**config.mk**
```make
export PLATFORM = ihp-sg13g2
export DESIGN_NAME = stream_downsize
export DESIGN_NICKNAME = d
export VERILOG_FILES = /design/src/rtl/stream_pkg.sv /design/src/rtl/stream_lane_ffs.sv /design/src/rtl/stream_downsize.sv
export SDC_FILE = /design/constraint.sdc
export NUM_CORES = 1
export LEC_CHECK = 0
export BUFFER_PORTS_ARGS = -buffer_cell sg13g2_buf_2
export CAP_MARGIN = 20
export CORE_AREA = 20 20 83 86
export CTS_CLUSTER_DIAMETER = 150
export CTS_CLUSTER_SIZE = 5
export DETAILED_ROUTE_END_ITERATION = 16
export DIE_AREA = 0 0 103 106
export PLACE_DENSITY = 0.59
export SLEW_MARGIN = 5
export SYNTH_ARGS = -nofsm -noshare
export SYNTH_HDL_FRONTEND = slang
export SYNTH_HIERARCHICAL = 1
export SYNTH_SLANG_ARGS = --single-unit
```
**constraint.sdc**
```tcl
create_clock -name clk -period 2.7 [get_ports clk]
set_input_delay 0.405 -clock clk [delete_from_list [all_inputs] [get_ports clk]]
set_output_delay 0.405 -clock clk [all_outputs]
set_load 0.02 [all_outputs]
```
**src/rtl/stream_pkg.sv**
```systemverilog
// Shared definitions for the narrow/wide stream converters: lane index sizing
// and the downsizer's state encoding.
package stream_pkg;

  // A lane index is at least one bit wide so that ratio-1 configurations still elaborate.
  function automatic int lane_idx_w(input int ratio);
    return (ratio <= 2) ? 1 : $clog2(ratio);
  endfunction

  typedef enum logic {
    DSZ_EMPTY = 1'b0,
    DSZ_SEND  = 1'b1
  } dsz_state_t;

endpackage

```
**src/rtl/stream_lane_ffs.sv**
```systemverilog
// Find-first-set over a lane mask: reports the lowest set lane index and
// whether any lane is set at all.
module stream_lane_ffs
  import stream_pkg::*;
#(
  parameter int N = 2,
  localparam int IW = lane_idx_w(N)
) (
  input  logic [N-1:0]  vec,
  output logic [IW-1:0] idx,
  output logic          any
);

  always_comb begin
    // NOTE: idx gets a default before the loop, so no path leaves it unassigned (no latch).
    idx = '0;
    // Scan downward so the lowest set bit is the one that sticks.
    for (int i = N - 1; i >= 0; i--) begin
      if (vec[i]) idx = IW'(i);
    end
  end

  assign any = |vec;

endmodule

```
**src/rtl/stream_downsize.sv**
```systemverilog
// Wide-to-narrow stream serializer: emits the kept lanes of each wide beat as
// narrow beats, lowest lane first, with last on the final kept lane of a packet.
module stream_downsize
  import stream_pkg::*;
#(
  parameter int T_DATA_WIDTH = 4,
  parameter int T_DATA_RATIO = 2
) (
  input  logic                    clk,
  input  logic                    rst_n,
  input  logic [T_DATA_WIDTH-1:0] s_data_i [T_DATA_RATIO-1:0],
  input  logic [T_DATA_RATIO-1:0] s_keep_i,
  input  logic                    s_last_i,
  input  logic                    s_valid_i,
  output logic                    s_ready_o,
  output logic [T_DATA_WIDTH-1:0] m_data_o,
  output logic                    m_last_o,
  output logic                    m_valid_o,
  input  logic                    m_ready_i
);

  localparam int IW = lane_idx_w(T_DATA_RATIO);

  dsz_state_t              state;
  logic [T_DATA_WIDTH-1:0] hold_data [T_DATA_RATIO-1:0];
  logic [T_DATA_RATIO-1:0] hold_mask;
  logic                    hold_last;

  logic [T_DATA_RATIO-1:0] rest_mask;
  logic [IW-1:0]           cur_idx;
  logic [IW-1:0]           rest_idx;
  logic                    cur_any;
  logic                    rest_any;
  logic                    in_xfer;
  logic                    out_xfer;
  logic                    load;

  stream_lane_ffs #(.N(T_DATA_RATIO)) u_cur_ffs (
    .vec (hold_mask),
    .idx (cur_idx),
    .any (cur_any)
  );

  always_comb begin
    rest_mask          = hold_mask;
    rest_mask[cur_idx] = 1'b0;
  end

  // Only the "anything left after this lane" flag is needed from the second scan.
  stream_lane_ffs #(.N(T_DATA_RATIO)) u_rest_ffs (
    .vec (rest_mask),
    .idx (rest_idx),
    .any (rest_any)
  );

  assign m_valid_o = (state == DSZ_SEND);
  // hold_mask is zero whenever the block is empty, so cur_any gates stale lane data to zero.
  assign m_data_o  = cur_any ? hold_data[cur_idx] : '0;
  assign m_last_o  = cur_any & hold_last & ~rest_any;

  assign out_xfer  = m_valid_o & m_ready_i;
  assign s_ready_o = (state == DSZ_EMPTY) | (out_xfer & ~rest_any);
  assign in_xfer   = s_valid_i & s_ready_o;
  assign load      = in_xfer & (|s_keep_i);

  // NOTE: registered state uses non-blocking assignments so every flop samples pre-edge values.
  always_ff @(posedge clk or negedge rst_n) begin
    if (!rst_n) begin
      state     <= DSZ_EMPTY;
      hold_mask <= '0;
      hold_last <= 1'b0;
    end else begin
      case (state)
        DSZ_EMPTY: begin
          if (load) begin
            state     <= DSZ_SEND;
            hold_mask <= s_keep_i;
            hold_last <= s_last_i;
          end
        end
        DSZ_SEND: begin
          if (out_xfer) begin
            if (rest_any) begin
              hold_mask <= rest_mask;
            end else if (load) begin
              hold_mask <= s_keep_i;
              hold_last <= s_last_i;
            end else begin
              state     <= DSZ_EMPTY;
              hold_mask <= '0;
            end
          end
        end
      endcase
    end
  end

  // NOTE: lane storage has no reset; an all-zero hold_mask already hides whatever it holds.
  always_ff @(posedge clk) begin
    if (load) hold_data <= s_data_i;
  end

endmodule

```
# --- Word-level counts from Yosys, hierarchy flattened ---
# Index checks and enable logic that the tools add are counted.
# W data, S select, Z words.
word_totals:
  input_bits: 15
  wordCells: 47
  reg_bits: 12
  output_inout_bits: 7
op_classes:
  mux: 20
  n_reduce_logical: 6
  bitwise_logic: 11
  magnitude_cmp: 2
  n_eq_ne: 3
op_table:
  columns: ["operator", "count"]
  rows:
  - ["$mux W4", 3]
  - ["$mux W1", 9]
  - ["$mux W2", 4]
  - ["$and A1 B1 Y1", 6]
  - ["$reduce_or A2 Y1", 3]
  - ["$ne A2 B2 Y1 const B", 2]
  - ["$pmux W1 S2", 2]
  - ["$pmux W2 S2", 1]
  - ["$reduce_and A2 Y1", 2]
  - ["$and A2 B2 Y2", 1]
  - ["$lt A1 B2 Y1 const B", 1]
  - ["$ne A2 B1 Y1 const B", 1]
  - ["$not A1 Y1", 2]
  - ["$not A2 Y2", 1]
  - ["$demux W1 S1", 1]
  - ["$ge A1 B1 Y1 const B", 1]
  - ["$logic_and A1 B1 Y1", 1]
  - ["$or A1 B1 Y1", 1]

# --- Longest topological paths before layout ---
# Gate-level depths: netlist of the first run.
depth:
  ltp_word: 18
  depth_mapped: 6

# --- By module ---
# The synthesis of the first run kept the hierarchy.
by_module_without_submodules:
  columns: ["module", "seq_area_each_um2", "area_each_um2", "instances", "cells_each"]
  rows:
  - ["stream_downsize", 587.9, 1112.2, 1, 54]
  - ["stream_lane_ffs", 0.0, 18.1, 2, 2]

# --- Worst setup path before layout of the first run ---
# OpenSTA, ideal clock, no wires.
synth_timing:
  path_kind: "register to output"
  from: "register hold_mask[1]"
  to: "output s_ready_o"
  stages_incl_launch_ff: 6
  required_ps: 2295
  path_slack_ps: 1396
  arrival_time_ps: 899
  cell_sequence: "dfrbpq_1 -> nor2b_1 -> and2_1 -> or2_1 -> nand2b_2 -> nand2_1"
synth_via:
  elab_chain_cells: 12
  word_cells_on_any_way: 13
synth_rtl:
  columns: ["item", "line_no", "text"]
  rows:
  - ["start: declaration", "stream_downsize.sv:26", "logic [T_DATA_RATIO-1:0] hold_mask;"]
  - ["start signal: assignment", "stream_downsize.sv:77", "hold_mask <= s_keep_i;"]
  - ["start signal: assignment", "stream_downsize.sv:84", "hold_mask <= rest_mask;"]
  - ["start signal: assignment", "stream_downsize.sv:86", "hold_mask <= s_keep_i;"]
  - ["$mux W1 * (2 in series)", "stream_lane_ffs.sv:19", "if (vec[i]) idx = IW'(i);"]
  - ["via cur_idx", "stream_downsize.sv:30", "logic [IW-1:0] cur_idx;"]
  - ["$lt A1 B2 Y1 (implied by the code) or $ge A1 B1 Y1 (tied branches)", "stream_downsize.sv:46", "rest_mask[cur_idx] = 1'b0;"]
  - ["$logic_and A1 B1 Y1 (implied by the code)", "stream_downsize.sv:46", null]
  - ["$mux W1 (implied by the code)", "stream_downsize.sv:46", null]
  - ["$demux W1 S1 *", "stream_downsize.sv:46", null]
  - ["$not A2 Y2 (no line) *", null, null]
  - ["$and A2 B2 Y2 (no line) *", null, null]
  - ["via rest_mask[0]", "stream_downsize.sv:29", "logic [T_DATA_RATIO-1:0] rest_mask;"]
  - ["$reduce_or A2 Y1 *", "stream_lane_ffs.sv:23", "assign any = |vec;"]
  - ["via rest_any", "stream_downsize.sv:33", "logic rest_any;"]
  - ["$not A1 Y1 *", "stream_downsize.sv:62", "assign s_ready_o = (state == DSZ_EMPTY) | (out_xfer & ~rest_any);"]
  - ["$and A1 B1 Y1 *", "stream_downsize.sv:62", null]
  - ["$or A1 B1 Y1 *", "stream_downsize.sv:62", null]
  - ["end: declaration", "stream_downsize.sv:15", "output logic s_ready_o,"]
# Mark *: on every way through the listed nets, which the timed path passes. The rest lies on a longest branch.

# --- Final worst setup path of the first run ---
# Same ends and word-level chain as after synthesis.

==> results of run 1 <==
[layout make-up]
class,instances,area (um2),share of cell area [%]
Timing Repair Buffer,23,205.0,14.56
Multi-Input combinational cell,40,513.5,36.47
Inverter,3,16.33,1.160
Clock buffer,3,27.22,1.933
Sequential cell,12,587.9,41.75
Tie cell,8,58.06,4.124
[final timing paths]
| check | start | cells after the start | end |
|---|---|---|---|
| max | hold_mask[1]$_DFFE_PN0P_ | 6 | s_ready_o |
| min | hold_data[3]$_DFFE_PP_ | 1 | hold_data[3]$_DFFE_PP_ |
| max reg2reg | hold_mask[1]$_DFFE_PN0P_ | 7 | hold_data[4]$_DFFE_PP_ |
| min reg2reg | hold_data[3]$_DFFE_PP_ | 1 | hold_data[3]$_DFFE_PP_ |
| max in group asynchronous | rst_n | 1 | hold_mask[1]$_DFFE_PN0P_ |
| min in group asynchronous | rst_n | 1 | hold_last$_DFFE_PN0P_ |
[routing by layer]
| metal | GRT usage [%] | up-vias | part of all wire, % |
|---|---|---|---|
| Metal5 | 0 | - | 0 |
| Metal4 | 0 | 0 | 0 |
| Metal3 | 5.069 | 0 | 53 |
| Metal2 | 6.069 | 192 | 47 |
| Metal1 | - | 262 | - |
[flip-flops by register name, indices dropped and copies added, names as in the netlist]
signal / count
hold_data: 8
hold_mask: 2
hold_last: 1
m_valid_o: 1
[metrics by stage]
| stage | power [uW] | cell area [um2] | instances |
|---|---|---|---|
| floorplan | 595.2 | 1190 | 64 |
| global placement | 681.2 | 1381 | 86 |
| detailed placement | 681.8 | 1381 | 86 |
| CTS | 738.5 | 1408 | 89 |
| global route | 771.0 | 1408 | 89 |
| finish | 726.4 | 1408 | 89 |
[placed cells by master, fill, tap and decap left out, types with 3 or more instances in the layout]
master / n
tiehi: 8
nand2_1: 4
dfrbpq_1: 12
buf_2: 24
inv_1: 3
or2_1: 3
nor2b_1: 3
mux2_1: 13
and2_1: 5
and3_1: 3
[worst max-delay path, cell delays in order, from the launching register on]
cell and delay [ps]:
dfrbpq_1 210, nor2b_1 280, and2_1 160, or2_1 110
nand2b_2 120, nand2_1 80, buf_2 120
[power groups by stage]
stage / registers, uW / logic, uW / clock network, uW
final: 386 / 284 / 56.3
after global placement: 392 / 289 / 0
after floorplan: 382 / 213 / 0
after global routing: 395 / 311 / 65.0
after detailed placement: 392 / 289 / 0
after CTS: 387 / 291 / 59.7
==> flow_summary.ini, run 1 <==
[run_status]
status = finished clean

[cts]
htreeDepth = 1
cts_root_buf = buf_2
clock_latency_ps = 170
cts_buffers = 3
cts.sinks = 12
cts_hold_buf = 0
post-cts-setup-buffer-count = 0
clkTransAtPathRegs_ps = 70
cts_resized = 0
ctsLongestPathBuffers = 2
cts_tree = built

[floorplanning]
die_area_um2 = 10920
die_y_um = 106
coreArea_um2 = 3774
die_width_um = 103
taps = 0
start_util_pct = 30.19
num_io_pins = 22
rows = 16

[logic_synthesis]
syn_inst = 57
netlist_area_um2 = 1139
avgSynthCellArea_um2 = 19.99
yosys_warnings = 5

[setup_path]
regToRegSetupSlack_ps = 1180
crit_path_end_kind = primary output
critPathRequiredTime_ps = 2300
critPathArrivalTime_ps = 1230
startpoint_type = flop
criticalPathCategory = reg -> out
path_max_fanout = 6

[layout]
diodes = 0
drive_above_1_share_pct = 29.21
syn_to_final_growth_pct = 23.57
final_core_util_pct = 37.31
nNetsFinal = 106
fillers = 244

[grt]
antenna_found_initial = 0
grt_pass1_vias = 515
grt_pass1_wl_um = 3153
grt_start_max_net_pins = 9
grt.overflow.total = 0
grtUsageTotal_pct = 2.755

[timing]
final-setup-viol-count = 0
drv_fanout = 0
slew_headroom_pct = 88.89
skew_ps = 5.268
final.period_utilization_pct = 60.70
rsz0062_at_grt = no
finalWorstSetupSlack_ps = 1061
finalHoldViolCount = 0
max_freq_mhz = 610.1
post-route-min-period_ps = 1639
setup_tns_ps = 0
tightest_slew_ps = 278.6
slew_violations = 0
holdWs_ps = 325.1

[drt]
drtPass1Iterations = 3
dr_wl_metal3_um = 1059
metal4_length_um = 0
drt_iter0_drc = 20
viasPerCell = 5.101
wl_per_cell_um = 22.44
ant_nets = 0
vias = 454
drc_errors = 0
drt-total-wl_um = 1997
wl_metal2_um = 937

[power_and_ir_drop]
ir_drop_mv = 2.812
power.share.clock_pct = 7.8
swShare_pct = 26.41
p_comb_share_pct = 39.2
p_sw_uw = 191.8
seqPwrFrac_pct = 53.1
p_per_area_nw_per_um2 = 515.9
power_leakage_uw = 0.1542
p_int_uw = 534.4

[placement]
finalWeightedCongestion = 0.5065
dp_worst_setup_slack_ps = 1176
portBuffers = 21

[min_path]
hp-class = reg -> reg

[run]
drv_cap = 0
(Power assumes the default switching activity.)
==> run 2: changes to the inputs <==
--- a/config.mk
+++ b/config.mk
@@ -12,7 +12,7 @@
 export CTS_CLUSTER_SIZE = 5
 export DETAILED_ROUTE_END_ITERATION = 16
 export DIE_AREA = 0 0 103 106
-export PLACE_DENSITY = 0.59
+export PLACE_DENSITY = 0.61
 export SLEW_MARGIN = 5
 export SYNTH_ARGS = -nofsm -noshare
 export SYNTH_HDL_FRONTEND = slang
==> constraint.sdc (replaced) <==
create_clock -name clk -period 1.48 [get_ports clk]
set_input_delay 0.222 -clock clk [delete_from_list [all_inputs] [get_ports clk]]
set_output_delay 0.222 -clock clk [all_outputs]
set_load 0.02 [all_outputs]
==> run 2 against run 1 <==
Against the previous run:
- core utilization grew 0.24 points
- largest power group unchanged
- worst setup slack lost 890 ps
- sequential share of layout area shrank 0.27 points
- final area grew 0.64%
- critical endpoint is now hold_data[6]$_DFFE_PP_
==> flow_summary.ini, run 2 (synthesized netlist as in run 1, its figures left out) <==
[min_path]
hp-class = in -> reg

[timing]
final.period_utilization_pct = 88.70
post-route-min-period_ps = 1313
tightest_slew_ps = 162.3
holdWs_ps = 243.1
finalHoldViolCount = 0
rsz0062_at_grt = no
finalWorstSetupSlack_ps = 167.2
slew_violations = 0
max_freq_mhz = 761.7
setup_tns_ps = 0
drv_fanout = 0
final-setup-viol-count = 0
skew_ps = 0.5969
slew_headroom_pct = 93.53

[layout]
regMostFlops = hold_data
syn_to_final_growth_pct = 24.36
largest_register_ffs = 8
nNetsFinal = 107
final_cell_mix = buf_2, mux2_1, dfrbpq_1
drive_above_1_share_pct = 30.00
largestRegisters = hold_data x8, hold_mask x2
diodes = 0
stdcell_area_um2 = 1417
mostFrequentLayoutCell = buf_2
fillers = 253

[placement]
portBuffers = 21
dpl-instance-area_um2 = 1390
dp_worst_setup_slack_ps = 182.8
hpwl_um = 1792
finalWeightedCongestion = 0.5094

[drt]
drc_errors = 0
drt_iter0_drc = 8
vias = 459
drtPass1Iterations = 4
drt-total-wl_um = 2105
wl_per_cell_um = 23.39
ant_nets = 0
viasPerCell = 5.100

[run_status]
status = finished clean

[floorplanning]
die_area_um2 = 10920
die_width_um = 103
taps = 0
num_io_pins = 22
start_util_pct = 30.19
coreArea_um2 = 3774
rows = 16
die_y_um = 106

[cts]
htreeDepth = 1
cts_tree = built
cts_hold_buf = 0
ctsLongestPathBuffers = 2
cts_buffers = 3
cts_root_buf = buf_2
cts_resized = 0
clkTransAtPathRegs_ps = 60
clock_latency_ps = 160
cts.sinks = 12
post-cts-setup-buffer-count = 0

[power_and_ir_drop]
ir_drop_mv = 9.656
p_per_area_nw_per_um2 = 944.5
power_leakage_uw = 0.1512

[run]
drv_cap = 0

[setup_path]
critPathRequiredTime_ps = 1530
critPathArrivalTime_ps = 1370
startpoint_type = flop
crit_path_end_kind = flop
criticalPathCategory = reg -> reg
path_max_fanout = 7

[grt]
grt_pass1_wl_um = 3290
antenna_found_initial = 0
grt_pass1_vias = 536
grt.overflow.total = 0
grtUsageTotal_pct = 2.842
grt_start_max_net_pins = 8
run 2: cell types whose count changed in the layout (fill, tap and decap cells not counted):
cell	change
buf_2	+1
run 2: power by group:
| part | total [uW] | internal [uW] | switching [uW] |
|---|---|---|---|
| Sequential | 709 | 647 | 61.6 |
| Combinational | 529 | 292 | 237 |
| Clock | 101 | 40.5 | 60.0 |
| Total | 1340 | 980 | 359 |
run 2: layout make-up:
cell class,count,area (um2),area share [%]
sequential,12,587.9,41.49
clock buffer,3,27.22,1.921
inverter,3,16.33,1.152
timing repair buffer,24,214.1,15.11
tie,8,58.06,4.097
multi-input combinational,40,513.5,36.24
run 2: layer usage:
layer	track usage, %	wire (um)	up-vias
Metal1	-	-	264
Metal2	6.667	1069	193
Metal3	4.937	1034	2
Metal4	0	2	0
Metal5	0	0	-
run 2: through the flow:
step	std cells	total power [uW]	util (%)
CTS	90	1357	37.55
detailed placement	87	1256	36.83
floorplan	64	1086	-
finish	90	1338	37.55
global placement	87	1250	36.83
global route	90	1415	37.55
run 2: final timing paths:
kind / from / end / slack (ps) / depth (start not counted)
max in group asynchronous: rst_n / hold_last$_DFFE_PN0P_ / 1210 / 1
min: s_data_i[5] / hold_data[5]$_DFFE_PP_ / 240 / 2
min reg2reg: hold_data[5]$_DFFE_PP_ / hold_data[5]$_DFFE_PP_ / 320 / 1
max: hold_mask[1]$_DFFE_PN0P_ / hold_data[6]$_DFFE_PP_ / 170 / 7
min in group asynchronous: rst_n / m_valid_o$_DFF_PN0_ / 250 / 1
max reg2reg: hold_mask[1]$_DFFE_PN0P_ / hold_data[6]$_DFFE_PP_ / 170 / 7
run 2: worst max-delay path, cell delays in order (launching register included):
cell,delay [ps]
dfrbpq_1,220
nor2b_1,150
nor2b_1,70
or2_1,140
nand2b_2,150
a21oi_2,120
buf_2,170
mux2_1,180
==> run 3: changes to the inputs <==
--- a/config.mk
+++ b/config.mk
@@ -12,7 +12,7 @@
 export CTS_CLUSTER_SIZE = 5
 export DETAILED_ROUTE_END_ITERATION = 16
 export DIE_AREA = 0 0 103 106
-export PLACE_DENSITY = 0.61
+export PLACE_DENSITY = 0.59
 export SLEW_MARGIN = 5
 export SYNTH_ARGS = -nofsm -noshare
 export SYNTH_HDL_FRONTEND = slang
==> constraint.sdc (replaced) <==
create_clock -name clk -period 1.3 [get_ports clk]
set_input_delay 0.26 -clock clk [delete_from_list [all_inputs] [get_ports clk]]
set_output_delay 0.26 -clock clk [all_outputs]
set_load 0.02 [all_outputs]
==> run 3 against run 2 <==
Against the previous run:
- routed wire length rose by 1.0%
- largest power group unchanged
- critical endpoint is now s_ready_o
- first-iteration DRC count grew to 4.0 times the previous value
- largest cell class unchanged
- clock-buffer cell count is the same
- die area unchanged
- critical path type is now reg -> out
==> flow_summary.ini, run 3 (synthesized netlist as in run 1, its figures left out) <==
[run_status]
status = finished clean

[cts]
htreeDepth = 1
clkTransAtPathRegs_ps = 70
cts_root_buf = buf_2
clock_latency_ps = 170
cts_hold_buf = 0
ctsLongestPathBuffers = 2
cts_buffers = 3
cts_tree = built
cts.sinks = 12

[timing]
drv_fanout = 0
slew_violations = 0
max_freq_mhz = 806.1
slew_headroom_pct = 93.70
finalHoldViolCount = 0
holdWs_ps = 273.2
rsz0062_at_grt = yes
skew_ps = 6.194
post-route-min-period_ps = 1240
final.period_utilization_pct = 95.42
final-setup-viol-count = 0
tightest_slew_ps = 158.0

[grt]
grt_start_max_net_pins = 8
grt.overflow.total = 0
antenna_found_initial = 0
grt_pass1_vias = 544
grtUsageTotal_pct = 2.813
grt_pass1_wl_um = 3168

[layout]
largest_register_ffs = 8
fillers = 244
final_cells = 93
mostFrequentLayoutCell = buf_2
nNetsFinal = 110
final_core_util_pct = 38.41
drive_above_1_share_pct = 33.33
diodes = 0
syn_to_final_growth_pct = 27.23
stdcell_area_um2 = 1450
final_cell_mix = buf_2, mux2_1, dfrbpq_1
regMostFlops = hold_data
largestRegisters = hold_data x8, hold_mask x2

[placement]
hpwl_um = 1697
placed_cells = 88
dpl-instance-area_um2 = 1395
finalWeightedCongestion = 0.5089
portBuffers = 21

[min_path]
hp-class = in -> reg
hp-start = s_data_i[3]
hold_depth = 2
min_to = hold_data[3]$_DFFE_PP_

[setup_path]
critPathArrivalTime_ps = 980
reg2reg_from = hold_mask[1]$_DFFE_PN0P_
crit_slowest_cell = dfrbpq_2
path_max_fanout = 4
r2r-end = hold_data[6]$_DFFE_PP_
startpoint_type = flop
regToRegSetupSlack_ps = 110
critPathRequiredTime_ps = 1040
criticalPathCategory = reg -> out
max_stage_delay_ps = 210
crit_path_end_kind = primary output
rr_worst_depth = 7
path_cells = nor2b_2 > and2_1 > or2_1 > nand2b_2 > nand2_2 > buf_2

[floorplanning]
rows = 16
die_y_um = 106
coreArea_um2 = 3774
num_io_pins = 22
start_util_pct = 30.19
taps = 0
die_width_um = 103
die_area_um2 = 10920

[power_and_ir_drop]
p_per_area_nw_per_um2 = 1081
power_leakage_uw = 0.1511
finalPower_uw = 1567
ir_drop_mv = 4.730

[run]
drv_cap = 0

[drt]
drt-total-wl_um = 2126
viasPerCell = 5.301
ant_nets = 0
drtPass1Iterations = 2
drt_iter0_drc = 32
wl_per_cell_um = 22.86
vias = 493
drc_errors = 0
run 3: cell count changes in the layout (fill, tap and decap cells not counted), sizes merged:
| cell | change |
|---|---|
| buf | +3 |
run 3: worst max-delay path, delay by kind of cell (launching register included):
kind / cells / cell delay, ps
flip-flops: 1 / 210
AND/OR/NAND/NOR: 5 / 500
buffers and inverters: 1 / 110
run 3: worst max path at each step:
stage	start	endpoint	slack [ps]	cells after the start
2_1_floorplan	hold_mask[1]$_DFFE_PN0P_	hold_data[4]$_DFFE_PP_	30	6
3_3_place_gp	hold_mask[1]$_DFFE_PN0P_	hold_data[1]$_DFFE_PP_	110	7
3_5_place_dp	hold_mask[1]$_DFFE_PN0P_	hold_data[4]$_DFFE_PP_	50	7
4_1_cts	hold_mask[1]$_DFFE_PN0P_	s_ready_o	20	6
5_1_grt	hold_mask[1]$_DFFE_PN0P_	m_last_o	-20	7
6_report	hold_mask[1]$_DFFE_PN0P_	s_ready_o	60	6
run 3: area by class of cell:
| class | instances | area, um2 | area share, % |
|---|---|---|---|
| Tie cell | 8 | 58.06 | 4.005 |
| Sequential cell | 12 | 591.5 | 40.80 |
| Timing Repair Buffer | 27 | 235.9 | 16.27 |
| Inverter | 3 | 16.33 | 1.126 |
| Clock buffer | 3 | 27.22 | 1.877 |
| Multi-Input combinational cell | 40 | 520.7 | 35.92 |
run 3: repair_timing:
action | CTS | global route
pin swaps | 0 | 1
setup buffers | 0 | 2
endpoints found under the setup margin | 5 | 5
resized for setup | 2 | 3
run 3: power by group:
part	internal, uW	switching, uW
Sequential	742	74.6
Clock	46.2	73.0
Combinational	354	277
run 3: layer usage:
layer	track usage, %	up-vias	wire length (um)
Metal1	-	275	-
Metal2	6.299	212	1019
Metal5	0	-	0
Metal3	5.102	6	1097
Metal4	0	0	9
run 3: per-stage QoR:
step	setup slack, ps	setup TNS, ps
floorplan	27.17	0
global placement	114.8	0
detailed placement	54.35	0
CTS	18.85	0
global route	-23.34	-25.69
finish	59.52	0
